`config.mk`:
```
export PLATFORM = ihp-sg13g2
export DESIGN_NAME = uart_responder_tx
export DESIGN_NICKNAME = d
export VERILOG_FILES = /design/src/rtl/uart_responder_tx.sv
export SDC_FILE = /design/constraint.sdc
export NUM_CORES = 1
export LEC_CHECK = 0
export BUFFER_PORTS_ARGS = -buffer_cell sg13g2_buf_2
export CAP_MARGIN = 20
export CORE_ASPECT_RATIO = 0.75
export CORE_MARGIN = 25
export CORE_UTILIZATION = 35
export CTS_BUF_LIST = sg13g2_buf_16
export DETAILED_ROUTE_END_ITERATION = 10
export HOLD_SLACK_MARGIN = 0.1
export SETUP_SLACK_MARGIN = 0.05
export SYNTH_ARGS = -nofsm -noshare
export SYNTH_HDL_FRONTEND = slang
export SYNTH_SLANG_ARGS = --single-unit
```
`constraint.sdc`:
```
create_clock -name clock -period 1.2 [get_ports clock]
set_input_delay 0.12 -clock clock [delete_from_list [all_inputs] [get_ports clock]]
set_output_delay 0.12 -clock clock [all_outputs]
set_load 0.01 [all_outputs]
```
`src/rtl/uart_responder_tx.sv`:
```
// UART transmit path: valid/ready byte intake, small circular FIFO,
// and a registered-output serialiser (start, data LSB first, parity, stop).
module uart_responder_tx #(
    parameter int CLKS_PER_BIT = 434,
    parameter int DATA_BITS    = 8,
    parameter int PARITY       = 0,
    parameter int STOP_BITS    = 1,
    parameter int FIFO_DEPTH   = 4
) (
    input  logic                          clock,
    input  logic                          reset,
    input  logic [DATA_BITS-1:0]          tx_data,
    input  logic                          tx_valid,
    output logic                          tx_ready,
    output logic                          txd,
    output logic                          busy,
    output logic [$clog2(FIFO_DEPTH):0]   fifo_count
);
    localparam int AW = $clog2(FIFO_DEPTH);
    localparam int BW = $clog2(STOP_BITS * CLKS_PER_BIT);
    localparam int IW = $clog2(DATA_BITS);
    localparam logic [BW-1:0] BIT_LAST  = BW'(CLKS_PER_BIT - 1);
    localparam logic [BW-1:0] STOP_LAST = BW'(STOP_BITS * CLKS_PER_BIT - 1);
    localparam logic [IW-1:0] IDX_LAST  = IW'(DATA_BITS - 1);
    localparam logic [AW:0]   DEPTH     = (AW + 1)'(FIFO_DEPTH);

    typedef enum logic [2:0] {
        S_IDLE, S_START, S_DATA, S_PAR, S_STOP
    } state_t;

    logic [DATA_BITS-1:0] mem [FIFO_DEPTH];
    logic [AW-1:0]        wr_q, rd_q;
    logic [AW:0]          count_q, count_d;
    logic                 ready_q;
    state_t               state_q;
    logic [BW-1:0]        baud_q;
    logic [IW-1:0]        idx_q;
    logic [DATA_BITS-1:0] shift_q;
    logic                 par_q;
    logic                 txd_q;

    logic                 push, pop, baud_done;
    logic [DATA_BITS-1:0] head;

    assign head      = mem[rd_q];
    assign baud_done = (baud_q == '0);
    assign push      = tx_valid && ready_q;
    // A pop happens when idle, or exactly at the end of the stop period
    // so that back-to-back frames have no idle clock between them.
    assign pop = (count_q != '0) &&
                 ((state_q == S_IDLE) || (state_q == S_STOP && baud_done));

    always_comb begin
        count_d = count_q;
        unique case ({push, pop})
            2'b10:   count_d = count_q + 1'b1;
            2'b01:   count_d = count_q - 1'b1;
            default: count_d = count_q;
        endcase
    end

    always_ff @(posedge clock) begin
        if (push) begin
            mem[wr_q] <= tx_data;
        end
    end

    always_ff @(posedge clock) begin
        if (reset) begin
            wr_q    <= '0;
            rd_q    <= '0;
            count_q <= '0;
            ready_q <= 1'b0;
        end else begin
            if (push) begin
                wr_q <= wr_q + 1'b1;
            end
            if (pop) begin
                rd_q <= rd_q + 1'b1;
            end
            count_q <= count_d;
            ready_q <= (count_d < DEPTH);
        end
    end

    always_ff @(posedge clock) begin
        if (reset) begin
            state_q <= S_IDLE;
            txd_q   <= 1'b1;
            baud_q  <= '0;
            idx_q   <= '0;
            shift_q <= '0;
            par_q   <= 1'b0;
        end else if (pop) begin
            state_q <= S_START;
            txd_q   <= 1'b0;
            baud_q  <= BIT_LAST;
            idx_q   <= '0;
            shift_q <= head;
            par_q   <= (^head) ^ (PARITY == 2);
        end else if (state_q != S_IDLE) begin
            if (!baud_done) begin
                baud_q <= baud_q - 1'b1;
            end else begin
                unique case (state_q)
                    S_START: begin
                        state_q <= S_DATA;
                        txd_q   <= shift_q[0];
                        shift_q <= shift_q >> 1;
                        baud_q  <= BIT_LAST;
                    end
                    S_DATA: begin
                        if (idx_q != IDX_LAST) begin
                            idx_q   <= idx_q + 1'b1;
                            txd_q   <= shift_q[0];
                            shift_q <= shift_q >> 1;
                            baud_q  <= BIT_LAST;
                        end else if (PARITY != 0) begin
                            state_q <= S_PAR;
                            txd_q   <= par_q;
                            baud_q  <= BIT_LAST;
                        end else begin
                            state_q <= S_STOP;
                            txd_q   <= 1'b1;
                            baud_q  <= STOP_LAST;
                        end
                    end
                    S_PAR: begin
                        state_q <= S_STOP;
                        txd_q   <= 1'b1;
                        baud_q  <= STOP_LAST;
                    end
                    S_STOP: begin
                        state_q <= S_IDLE;
                        txd_q   <= 1'b1;
                    end
                    default: begin
                        state_q <= S_IDLE;
                        txd_q   <= 1'b1;
                    end
                endcase
            end
        end
    end

    assign tx_ready   = ready_q;
    assign txd        = txd_q;
    assign fifo_count = count_q;
    assign busy       = (state_q != S_IDLE) || (count_q != '0);

endmodule

```
Yosys cells after proc, flatten, opt, wreduce, memory -nomap -nowiden --
Memory sizes are Yosys's and may differ from the RTL's. A register that Yosys moved wholly into a read port is not among the register bits. Cells that the tools add are included.
Storage, ports and cells: register bits after elaboration 32, memories 1, output and inout bits 6, memory bits (writable) 32
Memory list:
- mem | depth 4, width 8, read ports 1, clocked after memory_dff 1, write ports 1, line 31 | logic [DATA_BITS-1:0] mem [FIFO_DEPTH];
Cells by class: $lt $le $gt $ge 1, mux-type cells 24, equality and inequality tests 12, add/subtract/negate cells 6, reductions and logical operators 21
Operators by type and width (number):
- $mux 9 | 4
- $mux 8 | 4
- $pmux 8 s2 | 1
- $ne 3x3->1 const B | 4
- $logic_not 9->1 | 1
- $mux 1 | 9
- $pmux 3 s3 | 1
- $reduce_bool 3->1 | 3
- $sub 9x1->9 const B | 1
- $reduce_and 4->1 | 2
- $add 3x1->3 const B | 2
- $eq 3x2->1 const B | 2
- $pmux 3 s2 | 1
- $reduce_and 2->1 | 3
- $reduce_and 3->1 | 2
- $add 2x1->2 const B | 2
- $mux 2 | 2
- $ne 2x2->1 const B | 2
- $reduce_bool 2->1 | 2
- $eq 3x1->1 const B | 1
- $eq 3x3->1 const B | 1
- $logic_and 1x1->1 | 3
- $logic_not 3->1 | 1
- $lt 3x3->1 const B | 1
- other kinds (8) | 9

Logic depth before layout (Yosys ltp) --
Gate-level depths: netlist of the first run.
depth in word-level cells 7, depth in mapped cells 9

Least setup slack after synthesis of the first run --
Ideal clock, no wire load.
path kind register -> register, start reg baud_q[2], end reg shift_q[5], data arrival time 1137 ps, cell stages (with the launch flop) 8, path slack -67 ps, buffers on the path 2, cells stage by stage dfrbpq_1 -> nor4_2 -> nand4_1 -> buf_4 -> nand3_1 -> buf_8 -> and4_1 -> nor3_2
Between the ends: cells in the longest elaborated chain, start to end 6, elaborated cells between the ends (all ways) 10, classes of those cells eq/ne (1); mux (1); reduce/logical (8)
Ends and longest elaborated chain:
- start: declaration | line 36 | logic [BW-1:0] baud_q;
- start signal: assignment | line 103 | baud_q <= baud_q - 1'b1;
- $logic_not 9->1 * | line 46 | assign baud_done = (baud_q == '0);
- $logic_and 1x1->1 | line 51 | ((state_q == S_IDLE) || (state_q == S_STOP && baud_done));
- $logic_or 1x1->1 | line 51
- $logic_and 1x1->1 | line 50 | assign pop = (count_q != '0) &&
- $ne 3x3->1 (no line) (tied with other cells)
- $reduce_and 4->1 (no line)
- end signal: assignment | line 109 | shift_q <= shift_q >> 1;
- end signal: assignment | line 116 | shift_q <= shift_q >> 1;
- end: declaration | line 38 | logic [DATA_BITS-1:0] shift_q;
Mark *: on every way between the ends. The rest lies on a longest branch, timed or not. A chain may end at the register's enable or synchronous reset.

Final worst setup path of the first run --
start reg baud_q[1], end reg shift_q[1]
Same word-level chain as after synthesis.

==> impl_metrics.ini, run 1 <==
[status]
outcome = finished with violations
failed_checks = fanout limit, setup timing

[yosys]
synthXorXnorAreaFrac_pct = 2.60
synth_compound_area_share_pct = 7.62
synth.distinct_cells = 38
ys_ff_latch = 66
syn-cell-area_um2 = 6140
netlist_instances = 290
synthSimpleGateAreaFrac_pct = 17.4
synth_comb_area_leader = simple AND/OR/NAND/NOR gates
ys_warn_count = 1
seq_area_frac_synth_pct = 52.7
syn_area_per_cell_um2 = 21.2
synth.area.mux_share_pct = 15.6
ys.flop_type = dfrbpq_1

[layout]
n_fill_cell = 945
final_cells = 454
drive_above_1_share_pct = 24.4
area_growth_pct = 33.8
n_antenna_cell = 0
multi_input_area_um2 = 2770
nets = 452
final_util_pct = 49.2
register_area_um2 = 3240

[critical_path]
crit_required_ns = 1.28
max_stage_delay_ns = 0.18
arrival_ns = 1.34
slowest_stage = dfrbpq_2
start_kind = register
cp_max_fo = 8
crit_type = register to register
crit_chain = nor4_2, buf_1, nand3_1, o21ai_1, buf_2, buf_8, and4_1, nor3_2
critPathCaptureType = register

[die]
core_um2 = 16700
num_io_pins = 17
die_width_um = 203
start_util_pct = 36.8
die_area_um2 = 33400
rows = 29
tap_cells = 0
dieHeight_um = 165

[timing]
hold_viol_final = 0
period_minus_slack_ns = 1.26
setup_viol = 27
rsz0062_at_grt = yes
worst-slew-pin-transition_ns = 0.286
drv_slew = 0
layout_setup_ws_ns = -0.0583
max_freq_mhz = 795
slew_headroom_pct = 88.6
drv_fanout = 1
fin_skew_ns = 0.00365
finalSetupTns_ns = -0.738
fin_crit_sh_pct = 105

[drt]
drc = 0
vias_per_cell = 5.53
ant_nets = 0
drt_iter0_drc = 128
vias = 2511
routed_wl_um = 10600
wire_per_inst_um = 23.4
wl_metal4_um = 180
wl_metal3_um = 4660
routedLengthmetal2_um = 5790
drt-pass1-iter-count = 4

[global_route]
grt_pass1_vias = 2738
grt_pass1_wl_um = 17000
grtUsageTotal_pct = 4.48
overflow = 0
antenna_found_initial = 0
grt_max_degree = 17

[clocking]
cts_buffer_depth = 2
cts_inserted_buffers = 17
htree_levels = 4
cts_tree = done
root_buffer = buf_16
cts.sinks = 66
clk_pin_slew_ns = 0.02
clk_latency_ns = 0.21

[place]
post-place-ws_ns = -0.104
place_inst = 405
place_congestion = 0.468
io_buffer_count = 16
place_hpwl_um = 7650

[job]
drv_cap = 0

[power_and_ir_drop]
total_power_uw = 11700
peakVddDrop_mv = 12.1
power_leakage_uw = 0.586
powerDensity_nw_per_um2 = 1420

[hold_path]
hold_class = input pin to register
[critical path: cells and delay by family, from the launching register on]
family | cells | cell delay (ns)
buffers and inverters | 3 | 0.33
DFF | 1 | 0.18
and+or+nand+nor | 4 | 0.47
AOI/OAI and AO/OA | 1 | 0.14
[cells by family (layout without fill, tap and decap cells)]
| group | count (synthesis) | in the layout |
|---|---|---|
| other cells | 1 | 66 |
| mux | 44 | 44 |
| xor+xnor | 11 | 11 |
| compound gates | 44 | 44 |
| flops | 66 | 66 |
| simple gates | 103 | 103 |
| buf+inv | 21 | 120 |
[what timing repair did]
action	4_1_cts	5_1_grt
gates resized for setup	16	19
setup endpoints to repair	29	32
hold endpoints to repair	5	0
pin swaps	26	12
gates cloned	0	0
setup buffers	9	10
hold buffers	2	0
[final timing paths]
path | start | endpoint | slack, ns | depth (start not counted)
max | baud_q[1]$_SDFFE_PP0P_ | shift_q[1]$_SDFFE_PP0P_ | -0.06 | 8
min reg2reg | shift_q[5]$_SDFFE_PP0P_ | shift_q[5]$_SDFFE_PP0P_ | 0.29 | 2
min | tx_data[2] | mem[1][2]$_DFFE_PP_ | 0.13 | 2
max reg2reg | baud_q[1]$_SDFFE_PP0P_ | shift_q[1]$_SDFFE_PP0P_ | -0.06 | 8
[state kept, by name (all words and copies together), names as in the netlist, named ones only]
name,count
mem,32
idx_q,3
shift_q,8
fifo_count,3
txd,1
wr_q,2
baud_q,9
rd_q,2
tx_ready,1
state_q,3
[per-layer routing]
layer	up-vias	share of wire (%)	GRT usage [%]
Metal5	-	0	0
Metal4	0	1.7	0.0539
Metal3	29	44	7.36
Metal2	1113	54	10.9
Metal1	1369	-	-
[through the flow]
step	hold slack [ns]	instance area, um2
floorplan	0.249	6650
global placement	0.279	7040
detailed placement	0.284	7040
CTS	0.103	8060
global route	0.114	8210
finish	0.128	8210
[area by class of cell]
type	instances	area share, %
clock buffer	17	9.39
timing repair buffer	84	10.4
clock inverter	15	0.994
tie	66	5.83
inverter	4	0.265
multi-input combinational	202	33.7
sequential	66	39.4
[cells in the mapped netlist, types with 3 or more instances]
cell type / instances / area (um2)
dfrbpq_1: 66 / 3230
mux2_1: 36 / 653
nor2_1: 20 / 145
nand3_1: 15 / 136
o21ai_1: 15 / 136
a21oi_1: 14 / 127
nand2_1: 10 / 72.6
nor3_2: 10 / 163
a21oi_2: 9 / 131
and4_1: 9 / 131
nor3_1: 9 / 81.6
buf_1: 8 / 58.1
mux4_1: 8 / 305
xnor2_1: 7 / 102
and2_1: 4 / 36.3
inv_1: 4 / 21.8
nand4_1: 4 / 43.5
nor2b_1: 4 / 36.3
xor2_1: 4 / 58.1
a22oi_1: 3 / 32.5
buf_2: 3 / 27.2
buf_4: 3 / 43.5
nand2b_1: 3 / 27.2
or3_1: 3 / 38.1
[where the power goes]
part / switching, uW / internal (uW) / total [uW]
sequential: 345 / 4120 / 4460
clock: 818 / 2080 / 2900
combinational: 2010 / 2290 / 4300
total: 3170 / 8490 / 11700
[layout by cell type (no fill, tap or decap), types with 16 or more instances in the layout]
cell type / Yosys / layout
nor2_1: 20 / 16
buf_2: 3 / 34
buf_1: 8 / 37
dfrbpq_1: 66 / 63
a21oi_2: 9 / 19
tiehi: 1 / 66
mux2_1: 36 / 36
buf_16: 1 / 17
inv_1: 4 / 19
(Power assumes the default switching activity.)
==> inputs of run 2 (changes only) <==
==> constraint.sdc (replaced) <==
create_clock -name clock -period 1.2 [get_ports clock]
set_input_delay 0.12 -clock clock [delete_from_list [all_inputs] [get_ports clock]]
set_output_delay 0.12 -clock clock [all_outputs]
set_load 0.1 [all_outputs]
==> impl_metrics.ini, run 2 (synthesized netlist as in run 1, its figures left out) <==
[timing]
layout_setup_ws_ns = -0.0706
rsz0062_at_grt = yes
finalSetupTns_ns = -0.733
drv_slew = 0
max_freq_mhz = 787
period_minus_slack_ns = 1.27
worst-slew-pin-transition_ns = 0.284
setup_viol = 17
hold_viol_final = 0
slew_headroom_pct = 88.7
fin_crit_sh_pct = 106
drv_fanout = 1
fin_skew_ns = 0.0163

[clocking]
clk_pin_slew_ns = 0.02
cts.sinks = 66
cts_tree = done
clk_latency_ns = 0.22
htree_levels = 4
cts_inserted_buffers = 17
root_buffer = buf_16
cts_buffer_depth = 2

[die]
rows = 29
dieHeight_um = 165
num_io_pins = 17
core_um2 = 16700
tap_cells = 0
start_util_pct = 36.8
die_width_um = 203
die_area_um2 = 33400

[critical_path]
crit_type = register to register
start_kind = register
r2r_cells = 9
r2r_slack_ns = -0.07
crit_chain = nor4_2, buf_2, buf_1, nand4_1, buf_2, buf_8, nand3_1, and4_1, nor3_2
max_stage_delay_ns = 0.19
crit_required_ns = 1.28
cp_max_fo = 7
cp_num_buf_inv = 4
timing.rr.start = baud_q[1]$_SDFFE_PP0P_
crit_family = simple AND/OR/NAND/NOR gates
arrival_ns = 1.35
slowest_stage = dfrbpq_2
path_depth = 9
cp_common_cell = buf_2
critPathCaptureType = register
startpoint = baud_q[1]$_SDFFE_PP0P_
endpoint = shift_q[2]$_SDFFE_PP0P_
rr_endpoint = shift_q[2]$_SDFFE_PP0P_

[drt]
drt_iter0_drc = 207
vias_per_cell = 5.50
routed_wl_um = 10900
ant_nets = 0
routedLengthmetal2_um = 5860
drc = 0
vias = 2545
wl_metal4_um = 179
drt-pass1-iter-count = 5
wl_metal3_um = 4890
wire_per_inst_um = 23.6

[power_and_ir_drop]
powerDensity_nw_per_um2 = 1450
net-switching-power_uw = 3520
power_frac_seq_pct = 37.1
p_sw_share_pct = 28.9
p_int_uw = 8640
power_leakage_uw = 0.579
pwr-share-clk_pct = 23.9
peakVddDrop_mv = 11.8
pwr-share-comb_pct = 39.1

[global_route]
overflow = 0
grt_pass1_vias = 2722
grt_max_degree = 17
grtUsageTotal_pct = 4.45
antenna_found_initial = 0
grt_pass1_wl_um = 16900

[place]
place_area_um2 = 7090
post-place-ws_ns = -0.0470
place_congestion = 0.474
io_buffer_count = 16
place_hpwl_um = 7780

[layout]
drive_above_1_share_pct = 27.9
final_common_cell = tiehi
n_antenna_cell = 0
nets = 461
mostFrequentLayoutCells = tiehi (66), dfrbpq_1 (55), buf_2 (37), mux2_1 (36), buf_1 (33)
area_growth_pct = 37.0
reg_top3 = mem: 32 flops, baud_q: 9 flops, shift_q: 8 flops
largest_register_ffs = 32
top_register = mem
finalInstanceArea_um2 = 8410

[hold_path]
hold_class = input pin to register
min_path_cells = 2

[status]
failed_checks = fanout limit, setup timing
outcome = finished with violations

[job]
drv_cap = 0
[run 2: cell count changes in the layout (fill, tap and decap cells not counted), moves of 5 or more]
| cell | change |
|---|---|
| a21oi_1 | +5 |
| a21oi_2 | -5 |
| buf_8 | +5 |
| dfrbpq_1 | -8 |
| dfrbpq_2 | +8 |
[run 2: worst min path at each step]
stage,from,end
2_1_floorplan,tx_data[0],mem[0][0]$_DFFE_PP_
3_3_place_gp,shift_q[3]$_SDFFE_PP0P_,shift_q[3]$_SDFFE_PP0P_
3_5_place_dp,shift_q[2]$_SDFFE_PP0P_,shift_q[2]$_SDFFE_PP0P_
4_1_cts,tx_data[5],mem[3][5]$_DFFE_PP_
5_1_grt,tx_data[7],mem[2][7]$_DFFE_PP_
6_report,tx_data[3],mem[2][3]$_DFFE_PP_
[run 2: repair_timing]
item / in CTS / in global routing
endpoints found under the hold margin: 3 / 1
setup endpoints to repair: 22 / 32
pin swaps: 28 / 33
setup buffers: 8 / 13
hold buffers: 2 / 1
resized for setup: 18 / 33
[run 2: area by class of cell]
class,count,area [um2]
Clock buffer,17,771
Inverter,4,21.8
Fill cell,927,8270
Tie cell,66,479
Timing Repair Buffer,93,1040
Clock inverter,15,81.6
Sequential cell,66,3250
Multi-Input combinational cell,202,2760
[run 2: metrics by stage]
stage	utilization, %	std cells	hold slack, ns	power (uW)
after floorplan	-	355	0.249	7430
after global placement	42.5	409	0.284	8340
after detailed placement	42.5	409	0.287	8410
after CTS	48.7	450	0.109	11700
after global routing	50.4	463	0.0891	12800
final	50.4	463	0.126	12200
[run 2: worst register-to-register path, stage delays in order, from the launching register on]
cell and delay [ns]:
dfrbpq_2 0.19, nor4_2 0.16, buf_2 0.12, buf_1 0.07, nand4_1 0.13, buf_2 0.15, buf_8 0.09, nand3_1 0.04
and4_1 0.17, nor3_2 0.04
[run 2: metal layers]
layer | up-vias | track usage [%] | part of all wire [%]
Metal3 | 31 | 7.35 | 45
Metal5 | - | 0 | 0
Metal1 | 1383 | - | -
Metal4 | 0 | 0.0674 | 1.6
Metal2 | 1131 | 10.8 | 54
[run 2: power by group through the flow]
stage                     Combinational (uW)  Clock (uW)  Sequential [uW]
after floorplan                         2800           0             4630
after global placement                  3860           0             4480
after detailed placement                3900           0             4510
after CTS                               4290        2930             4500
after global routing                    5130        3040             4580
final                                   4750        2900             4510
